This design was run with modified .lib files in place of the original ASAP7 PDK's. Gate delays, capacitances and power were changed (see the excerpt below), so these are not the results of the original ASAP7. The PDK's .lef, .gds and wire RC files are unchanged.

File: src/rtl/enc_vtp.sv
// enc_vtp: programming side of the virtual-to-physical decoder.
// Owns the per-stage switch-control-bit (SCB) array, and walks one address bit
// per cycle to serve three commands:
//   MAP   : write the SCBs so that vaddr translates to paddr
//   QUERY : read back the current translation of vaddr
//   CLEAR : zero the whole array
// Translation rule: paddr[b] = vaddr[b] ^ scb[b][vaddr >> (b+1)].
// Optional feature macro: ENC_VTP_LOCK_EN. When it is defined, every
// committed SCB is locked, and a MAP that would flip a locked bit is rejected
// as a whole with o_rsp_err = 1. When it is undefined, there is no lock
// storage, a MAP always commits, and o_rsp_err is tied low.

module enc_vtp #(
  parameter int BITMAP = 128
) (
  input  logic                                  i_clk,
  input  logic                                  i_rst_n,
  input  logic                                  i_req_valid,
  output logic                                  o_req_ready,
  input  logic [1:0]                            i_req_op,
  input  logic [$clog2(BITMAP)-1:0]             i_vaddr,
  input  logic [$clog2(BITMAP)-1:0]             i_paddr,
  output logic                                  o_rsp_valid,
  output logic                                  o_rsp_err,
  output logic [$clog2(BITMAP)-1:0]             o_rsp_paddr,
  output logic [$clog2(BITMAP)-1:0][BITMAP/2-1:0] o_scb
);

  localparam int ADDR_W = $clog2(BITMAP);
  localparam int STAGES = $clog2(BITMAP);
  localparam int NODES  = BITMAP / 2;
  localparam int NODE_W = ADDR_W - 1;       // log2(NODES)
  localparam int SEL_W  = $clog2(STAGES);   // selects one stage / address bit

  localparam logic [1:0] OP_MAP   = 2'b00;
  localparam logic [1:0] OP_CLEAR = 2'b10;

  typedef enum logic [1:0] {
    ST_IDLE,
    ST_WALK,
    ST_RESP
  } state_e;

  state_e state_q, state_d;

  // Request fields captured at the handshake.
  logic              map_q;
  logic [ADDR_W-1:0] vaddr_q;
  logic [ADDR_W-1:0] paddr_q;

  // Walk registers.
  logic [SEL_W-1:0]               bit_q;
  logic [ADDR_W-1:0]              res_q;
  logic [STAGES-1:0][NODE_W-1:0]  pend_node_q;
  logic [STAGES-1:0]              pend_val_q;

  // SCB storage and response registers.
  logic [STAGES-1:0][NODES-1:0]   scb_q;
  logic [ADDR_W-1:0]              rsp_paddr_q;

`ifdef ENC_VTP_LOCK_EN
  logic [STAGES-1:0][NODES-1:0]   lock_q;
  logic                           conflict_q;
  logic                           rsp_err_q;
`endif

  // Walk datapath signals.
  logic                           req_go;
  logic                           clear_go;
  logic                           last_bit;
  logic [NODE_W-1:0]              node;
  logic                           cur_scb;
  logic                           need;
  logic                           hit_conflict;
  logic                           conflict_any;
  logic                           commit;
  logic [ADDR_W-1:0]              res_now;
  logic [STAGES-1:0][NODE_W-1:0]  cnode;
  logic [STAGES-1:0]              cval;

  assign req_go   = (state_q == ST_IDLE) && i_req_valid;
  assign clear_go = req_go && (i_req_op == OP_CLEAR);
  assign last_bit = (bit_q == '0);

  // State register.
  // NOTE: sequential state is written with non-blocking assignments only, so
  // every always_ff sees the pre-edge values of the others regardless of order.
  always_ff @(posedge i_clk) begin
    if (!i_rst_n) begin
      state_q <= ST_IDLE;
    end else begin
      state_q <= state_d;
    end
  end

  // Next-state logic: IDLE -> WALK/RESP, WALK -> RESP on the last bit, RESP -> IDLE.
  // NOTE: every always_comb output gets a default first, so no path can
  // leave it unassigned and infer a latch.
  always_comb begin
    state_d = state_q;
    unique case (state_q)
      ST_IDLE: begin
        if (i_req_valid) begin
          state_d = (i_req_op == OP_CLEAR) ? ST_RESP : ST_WALK;
        end
      end
      ST_WALK: begin
        if (last_bit) begin
          state_d = ST_RESP;
        end
      end
      ST_RESP: state_d = ST_IDLE;
      default: state_d = ST_IDLE;
    endcase
  end

  // Handshake outputs decoded from the state.
  always_comb begin
    o_req_ready = (state_q == ST_IDLE);
    o_rsp_valid = (state_q == ST_RESP);
  end

  // Per-bit walk: node lookup, needed SCB value, conflict test, query result
  // and the commit vector (current stage from this cycle, others pending).
  always_comb begin
    node    = vaddr_q[ADDR_W-1:1] >> bit_q;
    cur_scb = scb_q[bit_q][node];
    need    = vaddr_q[bit_q] ^ paddr_q[bit_q];
`ifdef ENC_VTP_LOCK_EN
    hit_conflict = map_q && lock_q[bit_q][node] && (cur_scb != need);
    conflict_any = conflict_q || hit_conflict;
`else
    hit_conflict = 1'b0;
    conflict_any = 1'b0;
`endif
    commit          = (state_q == ST_WALK) && last_bit && map_q && !conflict_any;
    res_now         = res_q;
    res_now[bit_q]  = cur_scb ^ vaddr_q[bit_q];
    for (int s = 0; s < STAGES; s++) begin
      if (SEL_W'(s) == bit_q) begin
        cnode[s] = node;
        cval[s]  = need;
      end else begin
        cnode[s] = pend_node_q[s];
        cval[s]  = pend_val_q[s];
      end
    end
  end

  // Request capture and walk bookkeeping (bit counter, result, pending writes).
  always_ff @(posedge i_clk) begin
    if (!i_rst_n) begin
      map_q       <= 1'b0;
      vaddr_q     <= '0;
      paddr_q     <= '0;
      bit_q       <= '0;
      res_q       <= '0;
      pend_node_q <= '0;
      pend_val_q  <= '0;
    end else begin
      if (req_go && !clear_go) begin
        map_q   <= (i_req_op == OP_MAP);
        vaddr_q <= i_vaddr;
        paddr_q <= i_paddr;
        bit_q   <= SEL_W'(STAGES - 1);
        res_q   <= '0;
      end else if (state_q == ST_WALK) begin
        res_q <= res_now;
        if (map_q && !hit_conflict) begin
          pend_node_q[bit_q] <= node;
          pend_val_q[bit_q]  <= need;
        end
        if (!last_bit) begin
          bit_q <= bit_q - 1'b1;
        end
      end
    end
  end

`ifdef ENC_VTP_LOCK_EN
  // Sticky conflict flag for the current MAP walk.
  always_ff @(posedge i_clk) begin
    if (!i_rst_n) begin
      conflict_q <= 1'b0;
    end else if (req_go) begin
      conflict_q <= 1'b0;
    end else if (state_q == ST_WALK) begin
      conflict_q <= conflict_any;
    end
  end

  // Lock array: set alongside each committed SCB, cleared by CLEAR or reset.
  always_ff @(posedge i_clk) begin
    if (!i_rst_n) begin
      lock_q <= '0;
    end else if (clear_go) begin
      lock_q <= '0;
    end else if (commit) begin
      for (int s = 0; s < STAGES; s++) begin
        lock_q[s][cnode[s]] <= 1'b1;
      end
    end
  end
`endif

  // SCB array: all-or-nothing commit on the last walk edge, zeroed by CLEAR.
  // NOTE: this storage is reset explicitly because the decoder consumes it
  // directly and an identity translation is required straight out of reset.
  always_ff @(posedge i_clk) begin
    if (!i_rst_n) begin
      scb_q <= '0;
    end else if (clear_go) begin
      scb_q <= '0;
    end else if (commit) begin
      for (int s = 0; s < STAGES; s++) begin
        scb_q[s][cnode[s]] <= cval[s];
      end
    end
  end

  // Response payload, loaded when entering RESP and held until the next one.
  always_ff @(posedge i_clk) begin
    if (!i_rst_n) begin
      rsp_paddr_q <= '0;
    end else if (clear_go) begin
      rsp_paddr_q <= '0;
    end else if ((state_q == ST_WALK) && last_bit) begin
      // A successful MAP makes vaddr translate to paddr; otherwise report
      // the translation through the array as it stands.
      rsp_paddr_q <= (map_q && !conflict_any) ? paddr_q : res_now;
    end
  end

`ifdef ENC_VTP_LOCK_EN
  // Conflict status for the response.
  always_ff @(posedge i_clk) begin
    if (!i_rst_n) begin
      rsp_err_q <= 1'b0;
    end else if (clear_go) begin
      rsp_err_q <= 1'b0;
    end else if ((state_q == ST_WALK) && last_bit) begin
      rsp_err_q <= map_q && conflict_any;
    end
  end
  assign o_rsp_err = rsp_err_q;
`else
  assign o_rsp_err = 1'b0;
`endif

  assign o_rsp_paddr = rsp_paddr_q;
  assign o_scb       = scb_q;

endmodule

File: config.mk
export PLATFORM = asap7
export DESIGN_NAME = enc_vtp
export DESIGN_NICKNAME = d
export VERILOG_FILES = /design/src/rtl/enc_vtp.sv
export SDC_FILE = /design/constraint.sdc
export NUM_CORES = 1
export LEC_CHECK = 0
export BUFFER_PORTS_ARGS = -buffer_cell BUFx2_ASAP7_75t_R
export CORE_MARGIN = 0.75
export CORE_UTILIZATION = 55
export CORNER = WC
export CTS_CLUSTER_DIAMETER = 15
export CTS_CLUSTER_SIZE = 20
export DETAILED_ROUTE_END_ITERATION = 7
export GPL_ROUTABILITY_DRIVEN = 0
export HOLD_SLACK_MARGIN = 5.0
export PLACE_DENSITY = 0.78
export SLEW_MARGIN = 10
export SYNTH_ARGS = -nofsm -noshare
export SYNTH_HDL_FRONTEND = slang
export SYNTH_SLANG_ARGS = --single-unit
export WC_NLDM_LIB_FILES = /design/modified/asap7sc7p5t_AO_RVT_SS_nldm_211120.lib /design/modified/asap7sc7p5t_INVBUF_RVT_SS_nldm_220122.lib /design/modified/asap7sc7p5t_OA_RVT_SS_nldm_211120.lib /design/modified/asap7sc7p5t_SIMPLE_RVT_SS_nldm_211120.lib /design/modified/asap7sc7p5t_SEQ_RVT_SS_nldm_220123.lib
File: constraint.sdc
# times in ps, capacitances in fF
create_clock -name i_clk -period 890 [get_ports i_clk]
set_input_delay 133.5 -clock i_clk [delete_from_list [all_inputs] [get_ports i_clk]]
set_output_delay 133.5 -clock i_clk [all_outputs]
set_load 3 [all_outputs]
File: asap7_excerpts/config.mk
# Excerpt of asap7/config.mk
# The design's config.mk overrides what is set with ?=.
export DONT_USE_CELLS          = *x1p*_ASAP7* *xp*_ASAP7*
export DONT_USE_CELLS          += SDF* ICG*
export PLACE_DENSITY ?= 0.60
export MIN_ROUTING_LAYER       ?= M2
export MIN_CLK_ROUTING_LAYER   ?= M4
export MAX_ROUTING_LAYER       ?= M7
File: asap7_excerpts/tech.lef
# Excerpt of asap7/lef/asap7_tech_1x_201209.lef
LAYER M2
  TYPE ROUTING ;
  DIRECTION HORIZONTAL ;
  WIDTH 0.018 ;
  PITCH 0.045 0.036 ;
END M2
LAYER M3
  TYPE ROUTING ;
  DIRECTION VERTICAL ;
  PITCH 0.036 ;
  WIDTH 0.018 ;
END M3
LAYER M4
  TYPE ROUTING ;
  DIRECTION HORIZONTAL ;
  PITCH 0.048 ;
  WIDTH 0.024 ;
END M4
LAYER M5
  TYPE ROUTING ;
  DIRECTION VERTICAL ;
  PITCH 0.048 ;
  WIDTH 0.024 ;
END M5
LAYER M6
  TYPE ROUTING ;
  DIRECTION HORIZONTAL ;
  PITCH 0.064 ;
  WIDTH 0.032 ;
END M6
LAYER M7
  TYPE ROUTING ;
  DIRECTION VERTICAL ;
  PITCH 0.064 ;
  WIDTH 0.032 ;
  TYPE ROUTING ;
  DIRECTION VERTICAL ;
END M7
# Excerpt of asap7/lef/asap7sc7p5t_28_R_1x_220121a.lef
SITE asap7sc7p5t
  CLASS CORE ;
  SIZE 0.054 BY 0.270 ;
END asap7sc7p5t
File: asap7_excerpts/setRC.tcl
# Excerpt of asap7/setRC.tcl
# Resistance in kohm and capacitance in fF, per um of wire. Final timing uses extracted values instead.
set_layer_rc -layer M2 -resistance 4.62311E-02 -capacitance 1.84542E-01
set_layer_rc -layer M3 -resistance 3.63251E-02 -capacitance 1.53955E-01
set_layer_rc -layer M4 -resistance 2.03083E-02 -capacitance 1.89434E-01
set_layer_rc -layer M5 -resistance 1.93005E-02 -capacitance 1.71593E-01
set_layer_rc -layer M6 -resistance 1.18619E-02 -capacitance 1.76146E-01
set_layer_rc -layer M7 -resistance 1.25311E-02 -capacitance 1.47030E-01
set_wire_rc -signal -resistance 3.23151E-02 -capacitance 1.73323E-01
set_wire_rc -clock -resistance 5.13971E-02 -capacitance 1.44549E-01
File: asap7_excerpts/modified/cells.lib
/* Modified .lib (not the original ASAP7 values) */
/* An excerpt, not the whole library; the values are the modified ones that the flow read. Cells:
   for some kinds of gate, the type with the most total area after synthesis of run 1. It also
   covers part of the worst setup path after synthesis of run 1. Some of that path's arcs have their
   delay table, with only the index points near the path's slews and loads. Where several tables fit
   an arc's edges, the slowest sets its delay; tables that set no delay on this path are left out.
   Further tables are examples, with their first few index points only. All files have the units and
   conditions of the first. Other cells, attributes and tables are omitted. */
/* /design/modified/asap7sc7p5t_AO_RVT_SS_nldm_211120.lib (modified) */
library (asap7sc7p5t_AO_RVT_SS_nldm_211120) {
  delay_model : table_lookup;
  capacitive_load_unit (1,ff);
  leakage_power_unit : "1pW";
  time_unit : "1ps";
  voltage_unit : "1V";
  nom_voltage : 0.63;
  lu_table_template (delay_template_7x7_x1) {
    variable_1 : input_net_transition;
    variable_2 : total_output_net_capacitance;
  }
  cell (AO21x1_ASAP7_75t_R) {
    area : 0.08748;
    leakage_power () {
      value : 1069.03;
    }
    pin (Y) {
      direction : output;
      function : "(A1 * A2) + (B)";
      max_capacitance : 46.08;
    }
    pin (A1) {
      direction : input;
      capacitance : 0.411605;
      rise_capacitance : 0.411605;
      fall_capacitance : 0.405648;
    }
    pin (A2) {
      direction : input;
      capacitance : 0.422602;
      rise_capacitance : 0.422411;
      fall_capacitance : 0.422602;
    }
    pin (B) {
      direction : input;
      capacitance : 0.423313;
      rise_capacitance : 0.420273;
      fall_capacitance : 0.423313;
    }
  }
  cell (AOI211x1_ASAP7_75t_R) {
    area : 0.17496;
    pin (Y) {
      direction : output;
      function : "(!A1 * !B * !C) + (!A2 * !B * !C)";
      max_capacitance : 46.08;
      timing () {
        related_pin : "A2";
        timing_sense : negative_unate;
        timing_type : combinational;
        cell_rise (delay_template_7x7_x1) {
          index_1 ("5, 10, 20");
          index_2 ("0.72, 1.44");
          values ( \
            "13.7235, 18.5052", \
            "14.5928, 19.4127", \
            "15.9994, 20.8586" \
          );
        }
      }
    }
    pin (A1) {
      direction : input;
      capacitance : 0.608585;
      rise_capacitance : 0.606507;
      fall_capacitance : 0.608585;
    }
    pin (A2) {
      direction : input;
      capacitance : 0.67429;
      rise_capacitance : 0.666689;
      fall_capacitance : 0.67429;
    }
    pin (B) {
      direction : input;
      capacitance : 0.656093;
      rise_capacitance : 0.649106;
      fall_capacitance : 0.656093;
    }
    pin (C) {
      direction : input;
      capacitance : 0.723527;
      rise_capacitance : 0.723527;
      fall_capacitance : 0.721246;
    }
  }
}
/* /design/modified/asap7sc7p5t_INVBUF_RVT_SS_nldm_220122.lib (modified) */
library (asap7sc7p5t_INVBUF_RVT_SS_nldm_211120) {
  lu_table_template (delay_template_7x7_x1) {
    variable_1 : input_net_transition;
    variable_2 : total_output_net_capacitance;
  }
  cell (BUFx2_ASAP7_75t_R) {
    area : 0.0729;
    leakage_power () {
      value : 1112.68;
    }
    pin (Y) {
      direction : output;
      function : "A";
      max_capacitance : 92.16;
    }
    pin (A) {
      direction : input;
      capacitance : 0.47611;
      rise_capacitance : 0.47611;
      fall_capacitance : 0.475992;
    }
  }
  cell (BUFx3_ASAP7_75t_R) {
    area : 0.08748;
    pin (Y) {
      direction : output;
      function : "A";
      max_capacitance : 92.16;
      timing () {
        related_pin : "A";
        timing_sense : positive_unate;
        timing_type : combinational;
        cell_rise (delay_template_7x7_x1) {
          index_1 ("5, 10, 20");
          index_2 ("1.44, 2.88");
          values ( \
            "15.1286, 17.7711", \
            "16.3694, 19.0006", \
            "19.0002, 21.614" \
          );
        }
      }
    }
    pin (A) {
      direction : input;
      capacitance : 0.552445;
      rise_capacitance : 0.552397;
      fall_capacitance : 0.552445;
    }
  }
  cell (INVx1_ASAP7_75t_R) {
    area : 0.04374;
    leakage_power () {
      value : 650.585;
    }
    pin (Y) {
      direction : output;
      function : "!A";
      max_capacitance : 46.08;
      timing () {
        related_pin : "A";
        timing_sense : negative_unate;
        timing_type : combinational;
        cell_rise (delay_template_7x7_x1) {
          index_1 ("5, 10, 20");
          index_2 ("0.72, 1.44");
          values ( \
            "5.86226, 8.62775", \
            "6.90625, 9.69081", \
            "8.9739, 11.817" \
          );
        }
      }
    }
    pin (A) {
      direction : input;
      capacitance : 0.54404;
      rise_capacitance : 0.54404;
      fall_capacitance : 0.543425;
    }
  }
}
/* /design/modified/asap7sc7p5t_OA_RVT_SS_nldm_211120.lib (modified) */
library (asap7sc7p5t_OA_RVT_SS_nldm_211120) {
  lu_table_template (delay_template_7x7_x1) {
    variable_1 : input_net_transition;
    variable_2 : total_output_net_capacitance;
  }
  power_lut_template (power_template_7x7_x1) {
    variable_1 : input_transition_time;
    variable_2 : total_output_net_capacitance;
  }
  cell (OA211x2_ASAP7_75t_R) {
    area : 0.11664;
    pin (Y) {
      direction : output;
      function : "(A1 * B * C) + (A2 * B * C)";
      max_capacitance : 92.16;
      timing () {
        related_pin : "B";
        timing_sense : positive_unate;
        timing_type : combinational;
        when : "(A1 * A2 * C)";
        cell_fall (delay_template_7x7_x1) {
          index_1 ("5, 10");
          index_2 ("1.44, 2.88");
          values ( \
            "38.453, 42.9849", \
            "39.6893, 44.2338" \
          );
        }
      }
    }
    pin (A1) {
      direction : input;
      capacitance : 0.484194;
      rise_capacitance : 0.481558;
      fall_capacitance : 0.484194;
    }
    pin (A2) {
      direction : input;
      capacitance : 0.515101;
      rise_capacitance : 0.515101;
      fall_capacitance : 0.51462;
    }
    pin (B) {
      direction : input;
      capacitance : 0.390488;
      rise_capacitance : 0.390488;
      fall_capacitance : 0.38513;
    }
    pin (C) {
      direction : input;
      capacitance : 0.401417;
      rise_capacitance : 0.401417;
      fall_capacitance : 0.394048;
    }
  }
  cell (OAI21x1_ASAP7_75t_R) {
    area : 0.11664;
    leakage_power () {
      value : 1546.46;
    }
    pin (Y) {
      direction : output;
      function : "(!A1 * !A2) + (!B)";
      max_capacitance : 46.08;
      internal_power () {
        related_pin : "B";
        when : "(!A1 * A2)";
        rise_power (power_template_7x7_x1) {
          index_1 ("5, 10");
          index_2 ("0.72, 1.44, 2.88");
          values ( \
            "0.354026, 0.358455, 0.362342", \
            "0.347733, 0.352153, 0.35842" \
          );
        }
      }
    }
    pin (A1) {
      direction : input;
      capacitance : 1.10022;
      rise_capacitance : 1.10022;
      fall_capacitance : 1.08977;
    }
    pin (A2) {
      direction : input;
      capacitance : 0.935573;
      rise_capacitance : 0.935573;
      fall_capacitance : 0.933574;
    }
    pin (B) {
      direction : input;
      capacitance : 1.24929;
      rise_capacitance : 1.2483;
      fall_capacitance : 1.24929;
    }
  }
}
/* /design/modified/asap7sc7p5t_SIMPLE_RVT_SS_nldm_211120.lib (modified) */
library (asap7sc7p5t_SIMPLE_RVT_SS_nldm_211120) {
  lu_table_template (delay_template_7x7_x1) {
    variable_1 : input_net_transition;
    variable_2 : total_output_net_capacitance;
  }
  power_lut_template (power_template_7x7_x1) {
    variable_1 : input_transition_time;
    variable_2 : total_output_net_capacitance;
  }
  cell (AND3x1_ASAP7_75t_R) {
    area : 0.08748;
    leakage_power () {
      value : 1568.11;
    }
    pin (Y) {
      direction : output;
      function : "(A * B * C)";
      max_capacitance : 46.08;
      timing () {
        related_pin : "A";
        timing_sense : positive_unate;
        timing_type : combinational;
        cell_rise (delay_template_7x7_x1) {
          index_1 ("5, 10, 20");
          index_2 ("0.72, 1.44, 2.88");
          values ( \
            "25.2431, 29.8352, 37.8018", \
            "26.196, 30.761, 38.7504", \
            "28.3801, 32.9586, 40.9424" \
          );
        }
      }
    }
    pin (A) {
      direction : input;
      capacitance : 0.471854;
      rise_capacitance : 0.47046;
      fall_capacitance : 0.471854;
    }
    pin (B) {
      direction : input;
      capacitance : 0.439574;
      rise_capacitance : 0.439574;
      fall_capacitance : 0.431706;
    }
    pin (C) {
      direction : input;
      capacitance : 0.438895;
      rise_capacitance : 0.438895;
      fall_capacitance : 0.429506;
    }
  }
  cell (NAND2x1_ASAP7_75t_R) {
    area : 0.08748;
    leakage_power () {
      value : 734.328;
    }
    pin (Y) {
      direction : output;
      function : "(!A) + (!B)";
      max_capacitance : 46.08;
      timing () {
        related_pin : "A";
        timing_sense : negative_unate;
        timing_type : combinational;
        cell_rise (delay_template_7x7_x1) {
          index_1 ("5, 10");
          index_2 ("0.72, 1.44, 2.88");
          values ( \
            "9.20868, 12.1286, 17.8455", \
            "10.2202, 13.1652, 18.9058" \
          );
        }
      }
    }
    pin (A) {
      direction : input;
      capacitance : 0.804662;
      rise_capacitance : 0.804662;
      fall_capacitance : 0.776405;
    }
    pin (B) {
      direction : input;
      capacitance : 0.804266;
      rise_capacitance : 0.804186;
      fall_capacitance : 0.804266;
    }
  }
  cell (NOR2x1_ASAP7_75t_R) {
    area : 0.08748;
    leakage_power () {
      value : 811.518;
    }
    pin (Y) {
      direction : output;
      function : "(!A * !B)";
      max_capacitance : 46.08;
      timing () {
        related_pin : "A";
        timing_sense : negative_unate;
        timing_type : combinational;
        cell_rise (delay_template_7x7_x1) {
          index_1 ("5, 10, 20");
          index_2 ("0.72, 1.44");
          values ( \
            "11.2952, 15.0618", \
            "12.6172, 16.4117", \
            "14.9058, 18.7287" \
          );
        }
      }
    }
    pin (A) {
      direction : input;
      capacitance : 0.874391;
      rise_capacitance : 0.849176;
      fall_capacitance : 0.874391;
    }
    pin (B) {
      direction : input;
      capacitance : 0.888758;
      rise_capacitance : 0.888758;
      fall_capacitance : 0.887156;
    }
  }
  cell (OR3x1_ASAP7_75t_R) {
    area : 0.08748;
    leakage_power () {
      value : 877.27;
    }
    pin (Y) {
      direction : output;
      function : "(A) + (B) + (C)";
      max_capacitance : 46.08;
      timing () {
        related_pin : "B";
        timing_sense : positive_unate;
        timing_type : combinational;
        cell_fall (delay_template_7x7_x1) {
          index_1 ("10, 20");
          index_2 ("0.72, 1.44");
          values ( \
            "22.6292, 25.4966", \
            "23.7221, 26.5925" \
          );
        }
      }
      internal_power () {
        related_pin : "C";
        rise_power (power_template_7x7_x1) {
          index_1 ("5, 10, 20");
          index_2 ("0.72, 1.44");
          values ( \
            "0.0818979, 0.0848354", \
            "0.080261, 0.0831994", \
            "0.0762465, 0.0787198" \
          );
        }
      }
    }
    pin (A) {
      direction : input;
      capacitance : 0.664507;
      rise_capacitance : 0.664507;
      fall_capacitance : 0.663611;
    }
    pin (B) {
      direction : input;
      capacitance : 0.618193;
      rise_capacitance : 0.610214;
      fall_capacitance : 0.618193;
    }
    pin (C) {
      direction : input;
      capacitance : 0.618823;
      rise_capacitance : 0.608013;
      fall_capacitance : 0.618823;
    }
  }
  cell (TIELOx1_ASAP7_75t_R) {
    area : 0.04374;
    leakage_power () {
      value : 1.28705;
    }
    pin (L) {
      direction : output;
      function : "0";
    }
  }
  cell (XNOR2x1_ASAP7_75t_R) {
    area : 0.17496;
    leakage_power () {
      value : 2160.36;
    }
    pin (Y) {
      direction : output;
      function : "(A * B) + (!A * !B)";
      max_capacitance : 46.08;
      timing () {
        related_pin : "B";
        timing_sense : positive_unate;
        timing_type : combinational;
        when : "A";
        cell_rise (delay_template_7x7_x1) {
          index_1 ("10, 20");
          index_2 ("1.44, 2.88, 5.76");
          values ( \
            "25.6122, 30.0287, 37.8607", \
            "27.607, 32.0215, 39.8647" \
          );
        }
      }
    }
    pin (A) {
      direction : input;
      capacitance : 1.60206;
      rise_capacitance : 1.58832;
      fall_capacitance : 1.60206;
    }
    pin (B) {
      direction : input;
      capacitance : 1.61221;
      rise_capacitance : 1.60558;
      fall_capacitance : 1.61221;
    }
  }
}
/* /design/modified/asap7sc7p5t_SEQ_RVT_SS_nldm_220123.lib (modified) */
library (asap7sc7p5t_SEQ_RVT_SS_nldm_220123) {
  lu_table_template (delay_template_7x7) {
    variable_1 : input_net_transition;
    variable_2 : total_output_net_capacitance;
  }
  power_lut_template (passive_power_template_7x1) {
    variable_1 : input_transition_time;
  }
  cell (DFFHQNx1_ASAP7_75t_R) {
    area : 0.2916;
    leakage_power () {
      value : 2581.56;
    }
    pin (QN) {
      direction : output;
      function : "IQN";
      max_capacitance : 46.08;
      timing () {
        related_pin : "CLK";
        timing_sense : non_unate;
        timing_type : rising_edge;
        cell_fall (delay_template_7x7) {
          index_1 ("5, 10");
          index_2 ("1.44, 2.88, 5.76, 11.52");
          values ( \
            "51.7585, 60.5207, 73.2772, 94.1806", \
            "52.9703, 61.7412, 74.5013, 95.4013" \
          );
        }
      }
    }
    pin (CLK) {
      direction : input;
      capacitance : 0.35731;
      rise_capacitance : 0.357254;
      fall_capacitance : 0.35731;
      internal_power () {
        when : "(!D * !QN)";
        fall_power (passive_power_template_7x1) {
          index_1 ("5, 10");
          values ( \
            "0.722083, 0.718718" \
          );
        }
      }
    }
    pin (D) {
      direction : input;
      capacitance : 0.419781;
      rise_capacitance : 0.419781;
      fall_capacitance : 0.414926;
    }
    ff (IQN,IQNN) {
      clocked_on : "CLK";
      next_state : "!D";
    }
  }
}
The following results are with the modified .lib, not the original.
* The excerpt's cells in the synthesized netlist of run 1
** Instances and area
- DFFHQNx1 :: number 528, total area 153.965 um2
- OAI21x1 :: number 399, total area 46.539 um2
- OR3x1 :: number 490, total area 42.865 um2
- AND3x1 :: number 457, total area 39.978 um2
- OA211x2 :: number 227, total area 26.477 um2
- BUFx2 :: number 332, total area 24.203 um2
- INVx1 :: number 524, total area 22.920 um2
- NAND2x1 :: number 228, total area 19.945 um2
- AO21x1 :: number 177, total area 15.484 um2
- NOR2x1 :: number 42, total area 3.674 um2
- BUFx3 :: number 27, total area 2.362 um2
- AOI211x1 :: number 8, total area 1.400 um2
- XNOR2x1 :: number 1, total area 0.175 um2
- TIELOx1 :: number 1, total area 0.044 um2
- other types (23) :: number 319, total area 34.905 um2
- total :: number 3760, total area 434.936 um2

* Slew, load and delay along the worst setup path after synthesis of run 1
Ideal clock, no wire load.
** Start of the path
- Path kind :: register -> register
- Launch clock arrival :: 0.0 ps
** Arcs
- DFFHQNx1 :: timing arc CLK->QN, transitions rise->fall, input transition 0.0 ps, load 3.55 fF, cell delay 62.3 ps
- BUFx3 :: timing arc A->Y, transitions fall->fall, input transition 41.0 ps, load 5.38 fF, cell delay 31.9 ps
- BUFx3 :: timing arc A->Y, transitions fall->fall, input transition 18.0 ps, load 5.10 fF, cell delay 26.0 ps
- BUFx3 :: timing arc A->Y, transitions fall->fall, input transition 17.0 ps, load 6.22 fF, cell delay 27.2 ps
- BUFx2 :: timing arc A->Y, transitions fall->fall, input transition 19.5 ps, load 7.17 fF, cell delay 34.2 ps
- OA211x2 :: timing arc A1->Y, transitions fall->fall, input transition 29.6 ps, load 0.62 fF, cell delay 37.2 ps
- OR3x1 :: timing arc B->Y, transitions fall->fall, input transition 14.8 ps, load 0.39 fF, cell delay 21.8 ps
- OA211x2 :: timing arc B->Y, transitions fall->fall, input transition 8.1 ps, load 0.62 fF, cell delay 36.6 ps
- OR3x1 :: timing arc B->Y, transitions fall->fall, input transition 14.8 ps, load 0.39 fF, cell delay 21.8 ps
- OA211x2 :: timing arc B->Y, transitions fall->fall, input transition 8.1 ps, load 0.67 fF, cell delay 36.8 ps
- AOI211x1 :: timing arc A2->Y, transitions fall->rise, input transition 15.0 ps, load 0.55 fF, cell delay 14.2 ps
- OA22x2 :: timing arc B2->Y, transitions rise->rise, input transition 18.7 ps, load 1.61 fF, cell delay 26.1 ps
- XNOR2x1 :: timing arc B->Y, transitions rise->rise, input transition 14.8 ps, load 2.77 fF, cell delay 30.7 ps
- AO22x1 :: timing arc A2->Y, transitions rise->rise, input transition 40.0 ps, load 0.55 fF, cell delay 28.3 ps
- BUFx3 :: timing arc A->Y, transitions rise->rise, input transition 12.4 ps, load 0.42 fF, cell delay 15.2 ps
** End of the path
- Arrival time :: 450.3 ps
- Data required time :: 872.3 ps
- Path slack :: 422.0 ps

The following results are with the modified .lib, not the original.
==> results.sh, run 1 <==
export IMPL_outcome="completed"
export IMPL_cts_tree="built"
export IMPL_rr_startpoint="bit_q[0]"
export IMPL_cts_root_buf="BUFx8"
export IMPL_utilization_pct=59.3
export IMPL_critPathBufInv=3
export IMPL_postSynthNetCount=3779
export IMPL_fin_area_um2=463
export IMPL_worstMarginPinSlew_ps=277
export IMPL_crit_start="bit_q[0]"
export IMPL_crit_end="o_scb[117]"
export IMPL_finalSetupViolations=0
export IMPL_cts_max_level=1
export IMPL_drt_vias_per_instance=8.89
export IMPL_grt_overflow_total=0
export IMPL_cp_start_kind="flip-flop"
export IMPL_drt_iter0_markers=1312
export IMPL_crit_path_max_incr_delay_ps=122
export IMPL_grt_pass1_wl_mm=19.3
export IMPL_hpwl_mm=10.4
export IMPL_crit_family="compound AO/OA/AOI/OAI gates"
export IMPL_grt_pass1_vias=30554
export IMPL_num_fill_cells=4245
export IMPL_fmax_mhz=1390
export IMPL_ir_drop_v=0.00187
export IMPL_hold_violations=0
export IMPL_drt_wl_total_mm=13.9
export IMPL_cts_made_buffers=30
export IMPL_rsz0062_at_grt="no"
export IMPL_synth_seq_cells=528
export IMPL_path_class="flip-flop to flip-flop"
export IMPL_r2r_setup_slack_ps=171
export IMPL_cp_depth=11
export IMPL_drt_first_pass_iters=5
export IMPL_setup_tns_ps=0
export IMPL_layout_drive_gt1_share_pct=23.9
export IMPL_antenna_cells=0
export IMPL_worstPathMaxFanout=52
export IMPL_hp_class="flip-flop to flip-flop"
export IMPL_cts_resized=0
export IMPL_dieWidth_um=29.6
export IMPL_synth_ff_type="DFFHQNx1"
export IMPL_fp_dieH_um=29.6
export IMPL_cts_clk_slew_worst_paths_ps=16
export IMPL_finalCritPeriodShare_pct=80.8
export IMPL_r2r_end="o_scb[117]"
export IMPL_initial_utilization_pct=55.7
export IMPL_cap_violations=0
export IMPL_placedCellCount=4155
export IMPL_synthToLayoutAreaGrowth_pct=6.55
export IMPL_core_area_um2=781
export IMPL_worstPathArrival_ps=803
export IMPL_p_leak_uw=5.27
export IMPL_dieArea_um2=877
export IMPL_ant_nets=0
export IMPL_clockBufferDepth=3
export IMPL_synthCells=3760
export IMPL_yosys_area_top_type="DFFHQNx1"
export IMPL_path_cells="INVx1 > BUFx3 > NAND2x1 > OA222x2 > NAND2x1 > OA21x2 > XNOR2x2 > OA21x2 > BUFx3 > OR3x1 > AND3x1"
export IMPL_reg2regPathDepth=11
export IMPL_cts_hold_buffers=0
export IMPL_syn_cell_area_um2=435
export IMPL_cp_end_kind="flip-flop"
export IMPL_io_pins=477
export IMPL_final_nets=3949
export IMPL_vias=37342
export IMPL_max_slew_margin_pct=13.4
export IMPL_synth_common_cells="DFFHQNx1 (528), INVx1 (524), OR3x1 (490), AND3x1 (457), OAI21x1 (399)"
export IMPL_insertion_delay_ps=99
export IMPL_drc=0
export IMPL_required_ps=974
export IMPL_postCtsSetupBuffers=0
export IMPL_yosysSeqAreaShare_pct=35.4
export IMPL_ys_warn_count=1
export IMPL_synth_top_area_share_pct=35.4
export IMPL_synth_cell_types=37
export IMPL_yosysMostFrequentCell="DFFHQNx1"
export IMPL_grt_max_degree=134
export IMPL_synth_area_leaders="DFFHQNx1 (35%), OAI21x1 (11%), OR3x1 (9.9%)"
export IMPL_final_cells=4199
export IMPL_power_density_nw_per_um2=3260
export IMPL_min_period_ps=719
export IMPL_cpMaxStageDelayCell="DFFHQNx2"
export IMPL_portBuffers=475
export IMPL_async_reset_ff_share_pct=0
export IMPL_detail_route_wl_per_cell_um=3.31
export IMPL_clock_skew_ps=12.8
export IMPL_grt_use_total_pct=18.2
export IMPL_slew_viol_final=0
export IMPL_syn_avg_cell_area_um2=0.116
export IMPL_cts_sinks=528
export IMPL_num_rows=103
export IMPL_power_uw=1510
export IMPL_place_area_um2=452
[registers in the layout, summed over array words and instances, names as in the netlist]
name and count:
pend_node_q 40, o_rsp_paddr 7, o_scb 448, map_q 1, paddr_q 7, bit_q 3
pend_val_q 7, state_q 2, res_q 6, vaddr_q 7
[worst min-delay path by stage]
stage	startpoint	to	slack [ps]	depth (start not counted)
6_report	res_q[6]	o_rsp_paddr[6]	58	2
5_1_grt	res_q[3]	o_rsp_paddr[3]	59	2
4_1_cts	res_q[3]	o_rsp_paddr[3]	58	2
3_5_place_dp	res_q[6]	o_rsp_paddr[6]	63	2
3_3_place_gp	res_q[4]	o_rsp_paddr[4]	63	2
2_1_floorplan	o_scb[123]	o_scb[123]	63	2
[cells in the final DEF, fill, tap and decap left out, types with 10 or more instances in the layout]
master and n:
OAI21x1 399, OR5x1 20, OR4x1 37, AND4x1 12, AO221x1 12, AO32x1 10
NAND2x1 228, OA21x2 60, AND3x1 457, AOI21x1 26, AND2x2 66, BUFx3 23
NOR2x1 42, DFFHQNx1 525, BUFx16f 28, INVx1 524, AOI22x1 13, OA211x2 227
BUFx2 486, OR2x2 23, AO21x1 177, OR3x1 490
[power breakdown]
part	internal [uW]	leakage [uW]	switching, uW	total [uW]
sequential	900	1.09	5.99	907
combinational	104	4.05	134	242
clock	190	0.131	169	359
[routing by layer]
metal  track usage [%]  vias to the layer above  wire [um]
M4                6.71                      526       2360
M7               0.244                        -         21
M6                   0                        4          3
M5                5.10                       10        674
M3                35.4                     3735       6440
M1                   -                    13160          -
M2                41.8                    19907       4400
[worst min-delay path: cells and delay by family (launching register included)]
family	cells	cell delay [ps]
AO/OA/AOI/OAI	1	22
buffers and inverters	1	8
flip-flops	1	46
[through the flow]
step | hold WS [ps] | setup WS (ps)
6_report | 58.3 | 171
5_1_grt | 59.5 | 161
4_1_cts | 58.5 | 200
3_5_place_dp | 63.0 | 203
3_3_place_gp | 63.1 | 210
2_1_floorplan | 63.0 | 422
[logic make-up (layout without fill, tap and decap cells)]
kind of cell,Yosys count,count (layout),share of synthesized area (%)
xor+xnor,2,2,0.0771
flops,528,528,35.4
other cells,1,1,0.0101
buf+inv,889,1070,11.5
compound gates,959,959,24.8
simple gates,1381,1381,28.1
[layout make-up]
class | count | area, um2 | share of cell area, %
clock inverter | 1 | 0.321 | 0.0692
inverter | 525 | 23.0 | 4.96
clock buffer | 42 | 10.3 | 2.22
timing repair buffer | 502 | 37.5 | 8.10
sequential | 528 | 154 | 33.2
tie | 1 | 0.0437 | 0.00944
tap | 258 | 7.52 | 1.62
multi-input combinational | 2342 | 231 | 49.8
No activity file was read; power rests on OpenSTA's default activity.
==> run 2, diff against run 1 <==
CORE_UTILIZATION = 53   (was 55)
PLACE_DENSITY = 0.79   (was 0.78)
clock period = 639 ps   (was 890 ps; I/O delays follow)
The following results are with the modified .lib, not the original.
==> results.sh, run 2 (synthesized netlist as in run 1, its figures left out) <==
export IMPL_drt_vias_per_instance=8.88
export IMPL_dieWidth_um=30.1
export IMPL_dr_wl_m3_mm=6.56
export IMPL_grt_pass1_wl_mm=19.2
export IMPL_cap_violations=0
export IMPL_setup_tns_ps=0
export IMPL_clockBufferDepth=3
export IMPL_num_rows=105
export IMPL_cts_resized=0
export IMPL_drt_first_pass_iters=6
export IMPL_min_period_ps=555
export IMPL_worstPathArrival_ps=640
export IMPL_ant_nets=0
export IMPL_slew_viol_final=0
export IMPL_cts_clk_slew_worst_paths_ps=15
export IMPL_layout_drive_gt1_share_pct=24.3
export IMPL_drt_wl_total_mm=13.9
export IMPL_cts_hold_buffers=0
export IMPL_final_cells=4224
export IMPL_final_cell_mix="DFFHQNx1 (525), INVx1 (524), OR3x1 (490), BUFx2 (487), AND3x1 (457)"
export IMPL_placedCellCount=4180
export IMPL_path_class="flip-flop to flip-flop"
export IMPL_grt_max_degree=107
export IMPL_portBuffers=475
export IMPL_cts_root_buf="BUFx8"
export IMPL_cts_max_level=1
export IMPL_num_fill_cells=4417
export IMPL_postCtsSetupBuffers=0
export IMPL_max_slew_margin_pct=36.3
export IMPL_worstPathMaxFanout=30
export IMPL_grt_use_total_pct=17.5
export IMPL_insertion_delay_ps=101
export IMPL_grt_pass1_vias=30372
export IMPL_synthToLayoutAreaGrowth_pct=7.08
export IMPL_initial_utilization_pct=53.6
export IMPL_antenna_cells=0
export IMPL_fmax_mhz=1800
export IMPL_vias=37499
export IMPL_fp_dieH_um=30.1
export IMPL_cp_end_kind="flip-flop"
export IMPL_hold_violations=0
export IMPL_cts_made_buffers=30
export IMPL_drc=0
export IMPL_finalCritPeriodShare_pct=86.9
export IMPL_utilization_pct=57.4
export IMPL_required_ps=724
export IMPL_cp_start_kind="flip-flop"
export IMPL_multi_input_area_um2=231
export IMPL_detail_route_wl_per_cell_um=3.29
export IMPL_hpwl_mm=10.6
export IMPL_wl_m2_mm=4.25
export IMPL_grt_overflow_total=0
export IMPL_p_leak_uw=5.31
export IMPL_clock_skew_ps=13.4
export IMPL_worstMarginPinSlew_ps=204
export IMPL_finalSetupViolations=0
export IMPL_dieArea_um2=909
export IMPL_outcome="completed"
export IMPL_io_pins=477
export IMPL_regArea_um2=154
export IMPL_cts_tree="built"
export IMPL_rsz0062_at_grt="no"
export IMPL_hp_class="input port to flip-flop"
export IMPL_cts_sinks=528
export IMPL_largest_reg_flops=448
export IMPL_final_common_cell="DFFHQNx1"
export IMPL_ir_drop_v=0.00245
export IMPL_drt_iter0_markers=1156
export IMPL_power_density_nw_per_um2=4500
export IMPL_highest_layer="M7"
export IMPL_final_nets=3968
export IMPL_core_area_um2=811
export IMPL_wl_m4_mm=2.41
run 2: worst max-delay path, stage by stage (launching register included):
cell and delay [ps]:
DFFHQNx2 79, INVx1 44, AND2x2 73, AO221x1 60, BUFx6f 38, OA211x2 34, OAI21x1 10, OA211x2 41
OR3x1 23, OA211x2 39, OA22x2 32, XNOR2x1 34, AO22x1 32
run 2: final cells by class:
class | instances | area share [%]
multi-input cells | 2342 | 49.5
flip-flops and latches | 528 | 33.1
repair buffers | 521 | 8.50
inverters | 525 | 4.93
clock buffers | 43 | 2.23
well taps | 263 | 1.65
clock inverters | 1 | 0.0689
tie cells | 1 | 0.00939
run 2: final timing paths:
| path | slack [ps] | cells after the start | start | endpoint |
|---|---|---|---|---|
| setup / recovery | 84 | 12 | bit_q[0] | o_rsp_paddr[0] |
| hold / removal | 34 | 2 | i_paddr[6] | paddr_q[6] |
| setup reg to reg | 84 | 12 | bit_q[0] | o_rsp_paddr[0] |
| hold reg to reg | 59 | 2 | res_q[3] | o_rsp_paddr[3] |
run 2: per-stage QoR:
step | setup slack, ps | area (um2) | hold slack, ps | total power, uW
floorplan | 171 | 435 | 63.0 | 1590
global placement | 97.8 | 455 | 63.3 | 1620
detailed placement | 92.9 | 455 | 63.0 | 1620
CTS | 101 | 466 | 27.1 | 2090
global route | 78.5 | 466 | 27.3 | 2120
finish | 84.0 | 466 | 33.9 | 2100
run 2: power by group:
part / switching [uW] / internal (uW)
logic: 186 / 147
registers: 6.18 / 1250
clock network: 233 / 266
run 2: metal layers:
metal / vias to the layer above / GRT usage (%)
M1: 13198 / -
M2: 19696 / 39.3
M3: 4016 / 34.6
M4: 575 / 6.69
M5: 10 / 4.63
M6: 4 / 0.0701
M7: - / 0.234
==> run 3, diff against run 2 <==
ABC_AREA = 1   (was default)
RECOVER_POWER = 100   (was default)
The following results are with the modified .lib, not the original.
==> results.sh, run 3 <==
export IMPL_max_slew_margin_pct=13.0
export IMPL_hp_class="input port to flip-flop"
export IMPL_cts_sinks=531
export IMPL_worstPathMaxFanout=20
export IMPL_multi_input_area_um2=243
export IMPL_fin_area_um2=496
export IMPL_cts_hold_buffers=0
export IMPL_place_area_um2=485
export IMPL_outcome="completed"
export IMPL_async_reset_ff_share_pct=0
export IMPL_path_class="flip-flop to flip-flop"
export IMPL_yosysSeqAreaShare_pct=33.7
export IMPL_top_usage_layer="M2"
export IMPL_worstPathArrival_ps=682
export IMPL_rsz0062_at_grt="no"
export IMPL_cp_end_kind="flip-flop"
export IMPL_hold_violations=0
export IMPL_syn_avg_cell_area_um2=0.112
export IMPL_fp_dieH_um=30.9
export IMPL_grt_pass1_wl_mm=20.6
export IMPL_utilization_pct=57.9
export IMPL_ant_nets=0
export IMPL_core_area_um2=857
export IMPL_synth_cell_types=35
export IMPL_num_rows=108
export IMPL_use_m4_pct=10.0
export IMPL_io_pins=477
export IMPL_synth_common_cells="INVx1 (772), DFFHQNx1 (531), NAND2x1 (478), AO21x1 (343), OR3x1 (341)"
export IMPL_grt_pass1_vias=31897
export IMPL_min_period_ps=602
export IMPL_cts_made_buffers=30
export IMPL_ys_warn_count=1
export IMPL_drt_first_pass_iters=4
export IMPL_p_leak_uw=5.35
export IMPL_vias=38766
export IMPL_cts_resized=0
export IMPL_synth_seq_cells=531
export IMPL_initial_utilization_pct=53.6
export IMPL_finalCritPeriodShare_pct=94.2
export IMPL_setup_tns_ps=0
export IMPL_cts_max_level=1
export IMPL_power_uw=2000
export IMPL_hpwl_mm=11.8
export IMPL_cts_root_buf="BUFx8"
export IMPL_cap_violations=0
export IMPL_finalSetupViolations=0
export IMPL_synthCells=4115
export IMPL_power_density_nw_per_um2=4040
export IMPL_synth_area_leaders="DFFHQNx1 (34%), NAND2x1 (9.1%), AOI21x1 (8.6%)"
export IMPL_portBuffers=475
export IMPL_dieArea_um2=957
export IMPL_final_nets=4440
export IMPL_largest_reg_flops=448
export IMPL_clock_skew_ps=13.4
export IMPL_worstMarginPinSlew_ps=278
export IMPL_postSynthNetCount=4134
export IMPL_postCtsSetupBuffers=0
export IMPL_insertion_delay_ps=102
export IMPL_cts_clk_slew_worst_paths_ps=16
export IMPL_dieWidth_um=30.9
export IMPL_synth_ff_type="DFFHQNx1"
export IMPL_drc=0
export IMPL_drt_wl_total_mm=15.0
export IMPL_syn_cell_area_um2=459
export IMPL_synthToLayoutAreaGrowth_pct=8.02
export IMPL_fmax_mhz=1660
export IMPL_grt_max_degree=76
export IMPL_grt_overflow_total=0
export IMPL_drt_vias_per_instance=8.24
export IMPL_required_ps=719
export IMPL_final_cell_mix="INVx1 (770), DFFHQNx1 (528), BUFx2 (497), NAND2x1 (479), OR3x1 (341)"
export IMPL_regArea_um2=155
export IMPL_final_common_cell="INVx1"
export IMPL_yosys_area_top_type="DFFHQNx1"
export IMPL_grt_use_total_pct=17.9
export IMPL_detail_route_wl_per_cell_um=3.18
export IMPL_cp_start_kind="flip-flop"
export IMPL_clockBufferDepth=3
export IMPL_num_fill_cells=4694
export IMPL_m2_usage_pct=41.0
export IMPL_layout_drive_gt1_share_pct=25.3
export IMPL_antenna_cells=0
export IMPL_gr_usage_m3_pct=32.6
export IMPL_cts_tree="built"
export IMPL_slew_viol_final=0
export IMPL_ir_drop_v=0.00238
export IMPL_synth_top_area_share_pct=33.7
export IMPL_drt_iter0_markers=1016
export IMPL_yosysMostFrequentCell="INVx1"
[run 3: cell types whose count changed after synthesis, sizes merged, moves of 39 or more]
| cell | change |
|---|---|
| AO21 | +166 |
| AND3 | -327 |
| NAND2 | +256 |
| OA211 | -82 |
| NOR2 | +46 |
| BUF | -120 |
| OAI21 | -293 |
| NAND3 | +39 |
| INV | +370 |
| OR3 | -149 |
| AND2 | +127 |
| AOI21 | +311 |
[run 3: through the flow]
stage | worst slack (ps) | hold slack, ps | cells
after floorplan | 264 | 56.7 | 4115
after global placement | 107 | 58.2 | 4660
after detailed placement | 105 | 57.9 | 4660
after CTS | 98.4 | 19.0 | 4704
after global routing | 35.8 | 18.6 | 4704
final | 37.3 | 24.6 | 4704
[run 3: final timing paths]
check	startpoint	to	slack (ps)	cells after the start
worst min register to register	o_scb[107]	o_scb[107]	59	2
worst max register to register	bit_q[0]	o_rsp_paddr[0]	37	16
worst max-delay path	bit_q[0]	o_rsp_paddr[0]	37	16
worst min-delay path	i_paddr[5]	paddr_q[5]	25	2
[run 3: power breakdown]
group | leakage [uW] | switching (uW) | internal, uW
combinational | 4.12 | 155 | 73.1
clock | 0.131 | 236 | 266
sequential | 1.09 | 3.98 | 1260
total | 5.35 | 395 | 1600
[run 3: layout make-up]
cell class | instances | area share (%)
well taps | 271 | 1.59
multi-input cells | 2444 | 48.9
clock inverters | 1 | 0.0647
clock buffers | 43 | 2.09
repair buffers | 518 | 7.81
inverters | 895 | 8.28
flip-flops and latches | 531 | 31.2
tie cells | 1 | 0.00882
[run 3: worst max-delay path, cell delays in order, from the launching register on]
cell      delay [ps]
DFFHQNx3         108
NAND2x1           75
BUFx2             81
OR3x1             32
OAI21x1           14
BUFx3             36
INVx2             40
AOI21x1           18
NAND2x1           15
NAND3x1           10
AOI21x1           15
AOI21x1           11
NAND2x1           17
NAND3x1           31
NAND3x1           29
NAND3x1           11
AOI21x1           13
[run 3: cell families after synthesis]
kind of cell | share of synthesized area [%]
AOI/OAI and AO/OA | 26.7
xor gates and xnor gates | 0.0381
buffers and inverters | 13.4
DFF | 33.7
other | 0.00953
and+or+nand+nor | 26.1
[run 3: per-layer routing]
metal | part of all wire (%) | up-vias | wire length, um
M7 | 0.053 | - | 8
M6 | 0.37 | 3 | 56
M5 | 4.2 | 29 | 629
M4 | 21 | 616 | 3070
M3 | 43 | 4046 | 6510
M2 | 31 | 20249 | 4690
M1 | - | 13823 | -
